==> src/rtl/core_fetch_pipe.sv <==
// Fetch stage: keeps in-order instruction-bus reads in flight, buffers {pc, insn} in a FIFO, drops stale responses after a redirect.
// Optional perf counters (perf_dropped, perf_bubbles) are built when CORE_FETCH_PERF_EN is defined.
module core_fetch_pipe #(
    parameter int unsigned PREFETCH_ORDER = 2,
    parameter int unsigned MAX_INFLIGHT   = 2,
    parameter int unsigned ADDR_W         = 30,
    parameter int unsigned DATA_W         = 32
) (
    input  logic              clk,
    input  logic              rst_n,
    input  logic              stall,
    input  logic              branch,
    input  logic [ADDR_W-1:0] target,
    input  logic              prefetch_flush,
    input  logic [ADDR_W-1:0] porch_insn_pc,
    input  logic              fetch_ready,
    input  logic              fetched,
    input  logic [DATA_W-1:0] fetch_data,
    output logic              fetch,
    output logic [ADDR_W-1:0] addr,
    output logic              flush,
    output logic [ADDR_W-1:0] fetch_head,
    output logic [DATA_W-1:0] insn,
    output logic [ADDR_W-1:0] insn_pc,
    output logic              nop
`ifdef CORE_FETCH_PERF_EN
    ,
    output logic [31:0]       perf_dropped,
    output logic [31:0]       perf_bubbles
`endif
);

    localparam int unsigned DEPTH = 1 << PREFETCH_ORDER;
    localparam int unsigned PTR_W = PREFETCH_ORDER;
    localparam int unsigned CNT_W = PREFETCH_ORDER + 1;
    // Headroom above MAX_INFLIGHT: back-to-back redirects can stack stale reads on top of live ones.
    localparam int unsigned INF_W = $clog2(MAX_INFLIGHT + 1) + 4;
    localparam int unsigned SUM_W = ((CNT_W > INF_W) ? CNT_W : INF_W) + 1;

    logic [ADDR_W-1:0] r_addr;
    logic [ADDR_W-1:0] r_resp_pc;
    logic [INF_W-1:0]  r_inflight;
    logic [INF_W-1:0]  r_discard;
    logic [CNT_W-1:0]  r_fifo_cnt;
    logic [PTR_W-1:0]  r_wr_ptr;
    logic [PTR_W-1:0]  r_rd_ptr;
    logic [ADDR_W-1:0] r_fifo_pc   [DEPTH];
    logic [DATA_W-1:0] r_fifo_data [DEPTH];
    logic [DATA_W-1:0] r_insn;
    logic [ADDR_W-1:0] r_insn_pc;
    logic              r_nop;

    logic              w_flush;
    logic [ADDR_W-1:0] w_head;
    logic [INF_W-1:0]  w_live;
    logic [CNT_W-1:0]  w_fifo_term;
    logic              w_fetch;
    logic              w_issue;
    logic [ADDR_W-1:0] w_addr;
    logic              w_drop;
    logic              w_resp_vld;
    logic              w_adv;
    logic              w_pop;
    logic              w_bypass;
    logic              w_push;

    // Redirect, credit and FIFO control
    always_comb begin
        w_flush     = branch | prefetch_flush;
        w_head      = branch ? target : porch_insn_pc;
        w_live      = r_inflight - r_discard;
        w_fifo_term = w_flush ? '0 : r_fifo_cnt;
        w_fetch     = rst_n
                    && (w_live < INF_W'(MAX_INFLIGHT))
                    && ((SUM_W'(w_fifo_term) + SUM_W'(w_live)) < SUM_W'(DEPTH));
        w_issue     = w_fetch & fetch_ready;
        w_addr      = w_flush ? w_head : r_addr;
        w_drop      = fetched & (w_flush | (r_discard != '0));
        w_resp_vld  = fetched & ~w_drop;
        w_adv       = ~stall & ~w_flush;
        w_pop       = w_adv & (r_fifo_cnt != '0);
        w_bypass    = w_adv & (r_fifo_cnt == '0) & w_resp_vld;
        w_push      = w_resp_vld & ~w_bypass;
    end

    assign fetch      = w_fetch;
    assign addr       = w_addr;
    assign flush      = w_flush;
    assign fetch_head = w_head;
    assign insn       = r_insn;
    assign insn_pc    = r_insn_pc;
    assign nop        = r_nop;

    always_ff @(posedge clk or negedge rst_n) begin
        if (!rst_n) begin
            r_addr     <= '0;
            r_resp_pc  <= '0;
            r_inflight <= '0;
            r_discard  <= '0;
            r_fifo_cnt <= '0;
            r_wr_ptr   <= '0;
            r_rd_ptr   <= '0;
        end else begin
            r_addr     <= w_addr + ADDR_W'(w_issue);
            r_inflight <= r_inflight + INF_W'(w_issue) - INF_W'(fetched);
            if (w_flush) begin
                // Every read already on the bus is stale, including one returning now.
                r_discard  <= r_inflight - INF_W'(fetched);
                r_resp_pc  <= w_head;
                r_fifo_cnt <= '0;
                r_wr_ptr   <= '0;
                r_rd_ptr   <= '0;
            end else begin
                if (fetched && (r_discard != '0)) begin
                    r_discard <= r_discard - INF_W'(1);
                end
                r_resp_pc  <= r_resp_pc + ADDR_W'(w_resp_vld);
                r_fifo_cnt <= r_fifo_cnt + CNT_W'(w_push) - CNT_W'(w_pop);
                r_wr_ptr   <= r_wr_ptr + PTR_W'(w_push);
                r_rd_ptr   <= r_rd_ptr + PTR_W'(w_pop);
            end
        end
    end

    always_ff @(posedge clk) begin
        if (w_push) begin
            r_fifo_pc[r_wr_ptr]   <= r_resp_pc;
            r_fifo_data[r_wr_ptr] <= fetch_data;
        end
    end

    // Output register: FIFO head first, else same-cycle bypass of the response
    always_ff @(posedge clk or negedge rst_n) begin
        if (!rst_n) begin
            r_insn    <= '0;
            r_insn_pc <= '0;
            r_nop     <= 1'b1;
        end else if (w_flush) begin
            r_nop <= 1'b1;
        end else if (!stall) begin
            if (w_pop) begin
                r_insn    <= r_fifo_data[r_rd_ptr];
                r_insn_pc <= r_fifo_pc[r_rd_ptr];
                r_nop     <= 1'b0;
            end else if (w_bypass) begin
                r_insn    <= fetch_data;
                r_insn_pc <= r_resp_pc;
                r_nop     <= 1'b0;
            end else begin
                r_nop <= 1'b1;
            end
        end
    end

`ifdef CORE_FETCH_PERF_EN
    logic [31:0] r_perf_dropped;
    logic [31:0] r_perf_bubbles;

    always_ff @(posedge clk or negedge rst_n) begin
        if (!rst_n) begin
            r_perf_dropped <= '0;
            r_perf_bubbles <= '0;
        end else begin
            r_perf_dropped <= r_perf_dropped + 32'(w_drop);
            r_perf_bubbles <= r_perf_bubbles + 32'(~stall & r_nop);
        end
    end

    assign perf_dropped = r_perf_dropped;
    assign perf_bubbles = r_perf_bubbles;
`endif

    a_no_orphan_resp: assert property (@(posedge clk) disable iff (!rst_n)
        !(fetched && (r_inflight == '0)));
    a_no_overflow: assert property (@(posedge clk) disable iff (!rst_n)
        !(w_push && !w_pop && (r_fifo_cnt == CNT_W'(DEPTH))));

endmodule

==> config.mk <==
export PLATFORM = asap7
export DESIGN_NAME = core_fetch_pipe
export DESIGN_NICKNAME = d
export VERILOG_FILES = /design/src/rtl/core_fetch_pipe.sv
export SDC_FILE = /design/constraint.sdc
export NUM_CORES = 1
export LEC_CHECK = 0
export ABC_AREA = 1
export BUFFER_PORTS_ARGS = -buffer_cell BUFx4_ASAP7_75t_R
export CAP_MARGIN = 20
export CORE_MARGIN = 1.2
export CORE_UTILIZATION = 32
export CORNER = TC
export CTS_CLUSTER_DIAMETER = 25
export DETAILED_ROUTE_END_ITERATION = 6
export GPL_ROUTABILITY_DRIVEN = 1
export HOLD_SLACK_MARGIN = 10.0
export SLEW_MARGIN = 40
export SYNTH_ARGS = -nofsm -noshare
export SYNTH_HDL_FRONTEND = slang
export SYNTH_SLANG_ARGS = --single-unit
==> constraint.sdc <==
# times in ps, capacitances in fF
create_clock -name clk -period 440 [get_ports clk]
set_input_delay 44 -clock clk [delete_from_list [all_inputs] [get_ports clk]]
set_output_delay 44 -clock clk [all_outputs]
set_load 3 [all_outputs]
==> out/summary.txt, run 1 <==
clk slew on worst S/H paths -> 17 ps
Final Hold Viols -> 0
Rows -> 111
WL M2 -> 2820 um
utilization after layout -> 0.382
global-route wire length before repair -> 10,400 um
kind of critical path -> flop to flop
Port Buf Inserts -> 223
clock root cell -> BUFx8
RSZ-0062 raised after global routing -> true
Antenna Nets Post-Route -> 0
total power draw -> 2.85 mW
All-Layer GR Usage -> 0.0743
Buf/Inv on CP -> 4
placed cells -> 2,771
reg-to-reg slack, setup -> -14 ps
Netlist cell types -> 39
R2R Path Start -> r_discard[0]$_DFFE_PN0P_
slew margin rel. -> 0.352
Max Cap Violations -> 0
worst path cell trace -> INVx2, NAND2x2, FAx1, AND2x2, OA21x2, NAND2x1, NOR2x1, NAND2x1, NOR2x1, NAND3x2, BUFx3, NAND2x2, INVx2, NOR2x1, NOR2x1, FAx1, INVx1, AO32x1, XOR2x2
Initial Util -> 0.324
largest net degree at the start of global routing -> 125
Clock Tree Buf Depth -> 3
CP top delay family -> simple AND/OR/NAND/NOR gates
Layout area overhead -> 18.0%
Die ar. -> 1070 sq um
Yosys top cell area share -> 0.247
drt drc -> 0
failing checks -> negative setup slack
clk sinks -> 390
Die W -> 32.6 um
Final WS setup -> -14.2 ps
RR Endpoint -> r_inflight[4]$_DFF_PN0_
most used cell, CP -> NOR2x1
max incr delay on CP -> 63 ps
cell taking the most area after synthesis -> DFFHQNx1
Fillers -> 4,223
critical path data required time -> 515 ps
critical path startpoint category -> flop
critical path launch point -> r_discard[0]$_DFFE_PN0P_
Critical Path Sink Type -> flop
Worst IR Drop VDD -> 2750 uV
sequential cell area -> 126 sq um
Syn. warnings -> 1
nets@finish -> 2,714
Slew @ Worst Pin -> 207 ps
Via Count -> 20,431
fraction of layout cells with a size suffix above 1 -> 0.295
DRT iter0 DRCs -> 388
WL M3 -> 3180 um
latest clock arrival within the worst-skew pair -> 96 ps
worst hold path type -> input port to asynchronous set/reset pin
Slew Viols, Final -> 0
core box area -> 905 sq um
async set-or-reset flop fraction in the synthesized netlist -> 0.364
worst-path maximum fanout -> 3
fmax -> 2200 MHz
# diodes -> 0
Top Layer Used -> M5
vias in the first global route -> 19,074
skew final -> 9.89 ps
WHS -> 13.9 ps
post-synthesis register bit count -> 390
wire per inst -> 2.34 um
TritonRoute pass-1 iters -> 4
end of the critical path -> r_inflight[4]$_DFF_PN0_
syn_area_per_cell -> 0.132 sq um
leakage -> 313 nW
pwr dens -> 8260 nW/um^2
Die Span Y -> 32.6 um
CP arrival -> 530 ps
final period utilization -> 1.03
CP max-delay cell -> DFFASRHQNx1
non-filler cells, final -> 2,906
synth top area cells -> DFFHQNx1 25%, DFFASRHQNx1 18%, AO21x1 15%, OA21x2 5.3%, NAND2x1 5.2%
commonest non-fill, non-tap cell in the layout -> AO21x1
critical path depth in cells -> 19
status -> complete, but fails checks
GP Congestion -> 0.529
min cycle time layout -> 454 ps
Routed WL -> 6790 um
reg2reg path depth -> 19
endpoints failing setup -> 11
IO Pins -> 224
Seq/Total Area, Yosys -> 0.431
Num CTS Buffers -> 23
Remaining Overflow, GRT -> 0
H-tree Lvls -> 1
Top FF cell, synth -> DFFHQNx1
multi-input combinational cell area -> 145 sq um
Mapped Cells -> 2,222
DR WL M4 -> 647 um
commonest cells after routing, fill and taps aside -> 509 x AO21x1, 248 x DFFHQNx1, 222 x BUFx4
post-DP HPWL -> 4610 um
Mapped Area -> 293 sq um
DR vias/cell -> 7.03
TritonCTS clock tree -> done
==> worst register-to-register path: cells and delay by family, from the launching register on <==
kind	cells	stage delay (ps)
simple gates	10	154
fa+ha+maj	2	77
flops	1	63
buf+inv	4	57
compound gates	2	52
xor+xnor	1	33
==> power by group <==
group | switching [mW] | internal [mW] | total (mW) | leakage, nW
clock | 0.385 | 0.395 | 0.781 | 13.6
combinational | 0.411 | 0.440 | 0.850 | 224
sequential | 0.0807 | 1.14 | 1.22 | 75.5
total | 0.877 | 1.98 | 2.85 | 313
==> cell usage after synthesis (7+ instances only) <==
master	number
DFFHQNx1	248
XOR2x2	43
AO21x2	7
OAI21x1	29
AOI21x1	13
AOI211x1	62
NAND2x2	12
OR3x1	13
NOR2x1	174
DFFASRHQNx1	142
NOR3x1	13
NAND2x1	174
NAND3x1	20
BUFx3	15
AND2x2	80
INVx2	14
AND2x4	7
INVx1	219
AND3x1	98
AO21x1	509
BUFx2	136
OA21x2	153
==> state kept, by name, summed over array words and instances, names as in the netlist <==
signal,flops
nop,1
insn_pc,30
insn,32
r_discard,6
r_fifo_cnt,3
r_fifo_pc,120
r_fifo_data,128
r_inflight,6
r_rd_ptr,2
r_addr,30
r_wr_ptr,2
r_resp_pc,30
==> kinds of logic after synthesis <==
group | synth area share
compound gates | 0.264
xor+xnor | 0.0274
fa+ha+maj | 0.00209
buf+inv | 0.0769
flops | 0.431
other cells | 0.000149
simple gates | 0.198
==> repair_timing <==
| action | 4_1_cts | 5_1_grt |
|---|---|---|
| cloned | 0 | 1 |
| gates resized for setup | 7 | 13 |
| endpoints found under the hold margin | 217 | 0 |
| setup endpoints to repair | 10 | 75 |
| setup buffers | 7 | 7 |
| pin swaps | 20 | 18 |
| hold buffers | 78 | 0 |
==> worst min-delay path by stage <==
stage                                    to  slack [ps]
2_1_floorplan               nop$_DFFE_PN1P_          17
3_5_place_dp     r_fifo_pc[3][24]$_DFFE_PP_          65
3_3_place_gp   r_fifo_data[3][23]$_DFFE_PP_          64
6_report               insn[27]$_DFFE_PN0P_          14
5_1_grt                insn[21]$_DFFE_PN0P_          10
4_1_cts                insn[26]$_DFFE_PN0P_          10
==> cell type report <==
type	count	area share
inverters	236	0.0311
multi-input cells	1439	0.419
clock inverters	11	0.00338
repair buffers	380	0.116
tie cells	142	0.0180
clock buffers	30	0.0233
well taps	278	0.0235
flip-flops and latches	390	0.365
==> metrics by stage <==
step | setup WS [ps] | TNS [ps] | area, sq um
after floorplan | -35.5 | -196 | 299
after global placement | -17.0 | -22.8 | 327
after detailed placement | -15.7 | -32.9 | 328
after CTS | -15.1 | -79.3 | 344
after global routing | -32.2 | -353 | 346
final | -14.2 | -46.1 | 346
==> per-layer routing <==
metal	vias up	global-route usage
M7	-	0
M6	0	0
M5	0	0.00961
M4	139	0.0235
M3	1049	0.149
M2	11320	0.180
M1	7923	-
Note: power is estimated with default switching activity, not from simulation.
==> inputs of run 2 (changes only) <==
- MAX_ROUTING_LAYER: unset -> M5
==> out/summary.txt, run 2 (synthesized netlist as in run 1, its figures left out) <==
CP arrival -> 533 ps (was 530 ps)
global-route wire length before repair -> 10,500 um (was 10,400 um)
worst-path maximum fanout -> 4 (was 3)
Slew @ Worst Pin -> 220 ps (was 207 ps)
DRT iter0 DRCs -> 413 (was 388)
Num CTS Buffers -> 23 (unchanged)
skew final -> 11.5 ps (was 9.89 ps)
GP Congestion -> 0.578 (was 0.529)
most used cell, CP -> NOR2x1 (unchanged)
Critical Path Sink Type -> flop (unchanged)
Die Span Y -> 32.6 um (unchanged)
kind of critical path -> flop to flop (unchanged)
Clock Tree Buf Depth -> 3 (unchanged)
worst hold path type -> input port to flop (was input port to asynchronous set/reset pin)
pwr dens -> 8350 nW/um^2 (was 8260 nW/um^2)
Fillers -> 4,194 (was 4,223)
endpoints failing setup -> 14 (was 11)
commonest cells after routing, fill and taps aside -> 509 x AO21x1, 248 x DFFHQNx1, 222 x BUFx4 (unchanged)
DR vias/cell -> 6.99 (was 7.03)
dpl ws -> -18.2 ps (was -15.7 ps)
Via Count -> 20,450 (was 20,431)
post-DP HPWL -> 4660 um (was 4610 um)
worst path cell trace -> INVx2, NAND2x2, FAx1, AND2x2, OA21x2, NAND2x1, NOR2x1, NAND2x1, NOR2x1, NAND3x2, NOR2x1, NOR2x1, NOR2x1, FAx1, INVx1, AO32x1, XOR2x2 (was INVx2, NAND2x2, FAx1, AND2x2, OA21x2, NAND2x1, NOR2x1, NAND2x1, NOR2x1, NAND3x2, BUFx3, NAND2x2, INVx2, NOR2x1, NOR2x1, FAx1, INVx1, AO32x1, XOR2x2)
total power draw -> 2.90 mW (was 2.85 mW)
status -> complete, but fails checks (unchanged)
non-filler cells, final -> 2,927 (was 2,906)
utilization after layout -> 0.384 (was 0.382)
TritonCTS clock tree -> done (unchanged)
IO Pins -> 224 (unchanged)
H-tree Lvls -> 1 (unchanged)
Antenna Nets Post-Route -> 0 (unchanged)
TritonRoute pass-1 iters -> 4 (unchanged)
commonest non-fill, non-tap cell in the layout -> AO21x1 (unchanged)
All-Layer GR Usage -> 0.0974 (was 0.0743)
RSZ-0062 raised after global routing -> true (unchanged)
CP max-delay cell -> DFFASRHQNx1 (unchanged)
fmax -> 2200 MHz (about the same)
clk slew on worst S/H paths -> 17 ps (about the same)
fraction of layout cells with a size suffix above 1 -> 0.299 (was 0.295)
Slew Viols, Final -> 0 (unchanged)
Die W -> 32.6 um (unchanged)
placed cells -> 2,780 (was 2,771)
critical path startpoint category -> flop (unchanged)
# diodes -> 0 (unchanged)
Initial Util -> 0.324 (unchanged)
leakage -> 314 nW (was 313 nW)
Max Cap Violations -> 0 (unchanged)
Final Hold Viols -> 0 (unchanged)
final period utilization -> 1.03 (about the same)
nets@finish -> 2,735 (was 2,714)
Layout area overhead -> 18.5% (was 18.0%)
most flop-heavy register -> r_fifo_data (unchanged)
Rows -> 111 (unchanged)
Worst IR Drop VDD -> 3310 uV (was 2750 uV)
vias in the first global route -> 18,912 (was 19,074)
drt drc -> 0 (unchanged)
Die ar. -> 1070 sq um (unchanged)
Final WS setup -> -13.6 ps (was -14.2 ps)
clock root cell -> BUFx8 (unchanged)
latest clock arrival within the worst-skew pair -> 95 ps (was 96 ps)
critical path data required time -> 520 ps (was 515 ps)
core box area -> 905 sq um (unchanged)
wire per inst -> 2.34 um (about the same)
min cycle time layout -> 454 ps (about the same)
clk sinks -> 390 (unchanged)
Remaining Overflow, GRT -> 0 (unchanged)
Port Buf Inserts -> 223 (unchanged)
largest net degree at the start of global routing -> 125 (unchanged)
number of flip-flops in the largest register -> 128 (unchanged)
max incr delay on CP -> 65 ps (was 63 ps)
failing checks -> negative setup slack (unchanged)
Routed WL -> 6850 um (was 6790 um)
slew margin rel. -> 0.312 (was 0.352)
run 2: what timing repair did:
action | 4_1_cts | 5_1_grt
resized for setup | 3 | 11
hold endpoints to repair | 217 | 1
hold buffers | 89 | 1
endpoints found under the setup margin | 12 | 83
setup buffers | 5 | 13
pin swaps | 5 | 20
gates cloned | 0 | 0
run 2: final timing paths:
check,start,end,slack (ps),depth (start not counted)
worst max-delay path,r_discard[0]$_DFFE_PN0P_,r_inflight[4]$_DFF_PN0_,-14,17
worst min-delay path,fetch_data[8],insn[8]$_DFFE_PN0P_,16,5
worst max register to register,r_discard[0]$_DFFE_PN0P_,r_inflight[4]$_DFF_PN0_,-14,17
worst min register to register,r_fifo_data[3][9]$_DFFE_PP_,r_fifo_data[3][9]$_DFFE_PP_,65,2
max in group asynchronous,rst_n,r_resp_pc[27]$_DFF_PN0_,284,6
min in group asynchronous,rst_n,insn[27]$_DFFE_PN0P_,17,4
run 2: per-layer routing:
layer  vias up  wire [um]  track usage
M6           0          0            -
M7           -          0            -
M4         139        540       0.0175
M1        7968          -            -
M5           0        150       0.0103
M3         972       3180        0.146
M2       11371       2980        0.191
run 2: cell type report:
type	count	area, sq um	share of cell area
Inverter	236	10.7	0.0310
Tie cell	142	6.21	0.0179
Timing Repair Buffer	401	41.1	0.119
Clock inverter	8	0.860	0.00248
Sequential cell	390	126	0.363
Multi-Input combinational cell	1439	145	0.418
Clock buffer	33	8.92	0.0257
Tap cell	278	8.11	0.0234
run 2: power by group:
group | internal [mW] | switching [mW]
clock | 0.433 | 0.382
combinational | 0.447 | 0.413
sequential | 1.14 | 0.0804
run 2: worst max-delay path, delay by kind of cell (launching register included):
family / cells / cell delay [ps]
and+or+nand+nor: 10 / 180
adders and majority gates: 2 / 83
DFF: 1 / 65
AOI/OAI and AO/OA: 2 / 47
xor gates and xnor gates: 1 / 33
buffers and inverters: 2 / 29
run 2: stage by stage:
stage,instance area (sq um),hold slack (ps),setup TNS [ps]
6_report,347,15.7,-93.4
2_1_floorplan,299,17.3,-196
3_3_place_gp,328,64.5,-19.9
3_5_place_dp,329,64.4,-30.7
4_1_cts,345,10.1,-106
5_1_grt,347,10.5,-440
==> inputs of run 3 (changes only) <==
- PLACE_DENSITY: unset -> 0.51
==> out/summary.txt, run 3 (synthesized netlist as in run 1, its figures left out) <==
fmax -> 2220 MHz (was 2200 MHz)
worst hold path type -> input port to asynchronous set/reset pin (was input port to flop)
reg2reg path depth -> 16 (was 17)
Fillers -> 4,308 (was 4,194)
Routed WL -> 6930 um (was 6850 um)
Sw Share -> 0.306 (was 0.302)
number of flip-flops in the largest register -> 128 (unchanged)
Clock Tree Buf Depth -> 3 (unchanged)
pwr dens -> 8340 nW/um^2 (was 8350 nW/um^2)
P_sw -> 0.891 mW (was 0.875 mW)
# diodes -> 0 (unchanged)
end of the critical path -> r_inflight[4]$_DFF_PN0_ (unchanged)
Port Buf Inserts -> 223 (unchanged)
All-Layer GR Usage -> 0.0982 (was 0.0974)
final period utilization -> 1.02 (was 1.03)
combinational cell fraction of total power -> 0.302 (was 0.297)
endpoints failing setup -> 6 (was 14)
largest net degree at the start of global routing -> 125 (unchanged)
Slew Viols, Final -> 0 (unchanged)
TritonCTS clock tree -> done (unchanged)
Initial Util -> 0.324 (unchanged)
worst-path maximum fanout -> 3 (was 4)
Via Count -> 20,374 (was 20,450)
Remaining Overflow, GRT -> 0 (unchanged)
non-filler cells, final -> 2,951 (was 2,927)
nets@finish -> 2,757 (was 2,735)
vias in the first global route -> 19,086 (was 18,912)
H-tree Lvls -> 1 (unchanged)
RSZ-0062 raised after global routing -> true (unchanged)
sequential cell area -> 126 sq um (unchanged)
DRT iter0 DRCs -> 323 (was 413)
clock share of power -> 0.279 (was 0.281)
total power draw -> 2.92 mW (was 2.90 mW)
Die Span Y -> 32.6 um (unchanged)
critical path startpoint category -> flop (unchanged)
global-route wire length before repair -> 10,500 um (about the same)
Worst IR Drop VDD -> 3420 uV (was 3310 uV)
skew final -> 10.5 ps (was 11.5 ps)
clk slew on worst S/H paths -> 19 ps (was 17 ps)
IO Pins -> 224 (unchanged)
clock root cell -> BUFx8 (unchanged)
area of placed instances -> 326 sq um (was 329 sq um)
min cycle time layout -> 450 ps (was 454 ps)
clk sinks -> 390 (unchanged)
Die ar. -> 1070 sq um (unchanged)
slew margin rel. -> 0.452 (was 0.312)
fin area -> 350 sq um (was 347 sq um)
Rows -> 111 (unchanged)
core box area -> 905 sq um (unchanged)
post-DP HPWL -> 4570 um (was 4660 um)
commonest non-fill, non-tap cell in the layout -> AO21x1 (unchanged)
critical path data required time -> 517 ps (was 520 ps)
Seq pwr share -> 0.419 (was 0.422)
latest clock arrival within the worst-skew pair -> 98 ps (was 95 ps)
internal power -> 2.02 mW (about the same)
DR vias/cell -> 6.90 (was 6.99)
Antenna Nets Post-Route -> 0 (unchanged)
kind of critical path -> flop to flop (unchanged)
reg-to-reg slack, setup -> -10 ps (was -14 ps)
Slew @ Worst Pin -> 175 ps (was 220 ps)
R2R Path Start -> r_discard[1]$_DFFE_PN0P_ (was r_discard[0]$_DFFE_PN0P_)
Layout area overhead -> 19.5% (was 18.5%)
wire per inst -> 2.35 um (was 2.34 um)
Final Hold Viols -> 0 (unchanged)
Max Cap Violations -> 0 (unchanged)
commonest cells after routing, fill and taps aside -> 509 x AO21x1, 248 x DFFHQNx1, 222 x BUFx4 (unchanged)
Die W -> 32.6 um (unchanged)
Final WS setup -> -10.4 ps (was -13.6 ps)
critical path launch point -> r_discard[1]$_DFFE_PN0P_ (was r_discard[0]$_DFFE_PN0P_)
fraction of layout cells with a size suffix above 1 -> 0.311 (was 0.299)
leakage -> 319 nW (was 314 nW)
placed cells -> 2,767 (was 2,780)
Critical Path Sink Type -> flop (unchanged)
status -> complete, but fails checks (unchanged)
GP Congestion -> 0.585 (was 0.578)
multi-input combinational cell area -> 146 sq um (was 145 sq um)
CP arrival -> 527 ps (was 533 ps)
TritonRoute pass-1 iters -> 4 (unchanged)
most flop-heavy register -> r_fifo_data (unchanged)
drt drc -> 0 (unchanged)
RR Endpoint -> r_inflight[4]$_DFF_PN0_ (unchanged)
failing checks -> negative setup slack (unchanged)
Num CTS Buffers -> 24 (was 23)
run 3: cell types whose count changed in the layout (fill, tap and decap cells not counted), moves of 3 or more:
cell,before,now
BUFx2,92,112
NOR2x1,173,161
NOR2x2,5,17
BUFx16f,20,25
BUFx10,8,4
BUFx6f,19,15
BUFx3,58,61
BUFx8,3,6
INVx3,10,13
INVx6,0,3
run 3: timing repair:
item	CTS	global route
pin swaps	4	15
hold buffers	107	3
setup endpoints to repair	10	109
endpoints found under the hold margin	195	3
gates cloned	0	2
resized for setup	7	24
setup buffers	4	21
run 3: worst min path at each step:
stage,start,endpoint,slack [ps],depth (start not counted)
after floorplan,rst_n,nop$_DFFE_PN1P_,17,0
after global placement,r_fifo_data[3][27]$_DFFE_PP_,r_fifo_data[3][27]$_DFFE_PP_,65,2
after detailed placement,r_fifo_pc[3][2]$_DFFE_PP_,r_fifo_pc[3][2]$_DFFE_PP_,64,2
after CTS,porch_insn_pc[1],r_resp_pc[1]$_DFF_PN0_,10,4
after global routing,porch_insn_pc[3],r_resp_pc[3]$_DFF_PN0_,11,4
final,rst_n,insn[25]$_DFFE_PN0P_,13,4
run 3: power by group through the flow:
stage,clock (mW),combinational (mW),sequential [mW]
finish,0.814,0.880,1.22
global route,0.861,0.927,1.23
CTS,0.831,0.851,1.22
detailed placement,0,0.826,1.25
global placement,0,0.821,1.25
floorplan,0,0.636,1.24
run 3: critical path, stage by stage, from the launching register on:
cell	delay, ps
DFFASRHQNx1	61
BUFx3	25
FAx1	51
AND2x2	25
OA21x2	17
NAND2x1	12
NOR2x1	13
NAND2x1	13
NOR2x1	20
NAND3x2	27
NOR2x1	20
NOR2x1	19
NOR2x1	16
FAx1	29
INVx1	15
AO32x1	31
XOR2x2	33
run 3: layer usage:
| metal | routed length (um) | global-route usage | vias up | share of wire |
|---|---|---|---|---|
| M3 | 3170 | 0.147 | 807 | 0.46 |
| M2 | 3100 | 0.190 | 11438 | 0.45 |
| M7 | 0 | - | - | 0 |
| M4 | 509 | 0.0206 | 117 | 0.073 |
| M6 | 0 | - | 0 | 0 |
| M1 | - | - | 8012 | - |
| M5 | 150 | 0.0108 | 0 | 0.022 |
run 3: through the flow:
step / util / TNS, ps / hold WS, ps / worst slack, ps
after CTS: 0.381 / -24.2 / 10.2 / -8.27
after floorplan: - / -196 / 17.3 / -35.5
final: 0.387 / -27.2 / 12.9 / -10.4
after global routing: 0.387 / -344 / 10.5 / -30.2
after detailed placement: 0.361 / -26.2 / 64.4 / -15.1
after global placement: 0.360 / -17.4 / 64.5 / -12.3
run 3: cell type report:
class                           count  share of cell area
Clock inverter                     12             0.00304
Inverter                          236              0.0308
Tap cell                          278              0.0232
Timing Repair Buffer              422               0.123
Clock buffer                       32              0.0245
Sequential cell                   390               0.361
Multi-Input combinational cell   1439               0.417
Tie cell                          142              0.0178
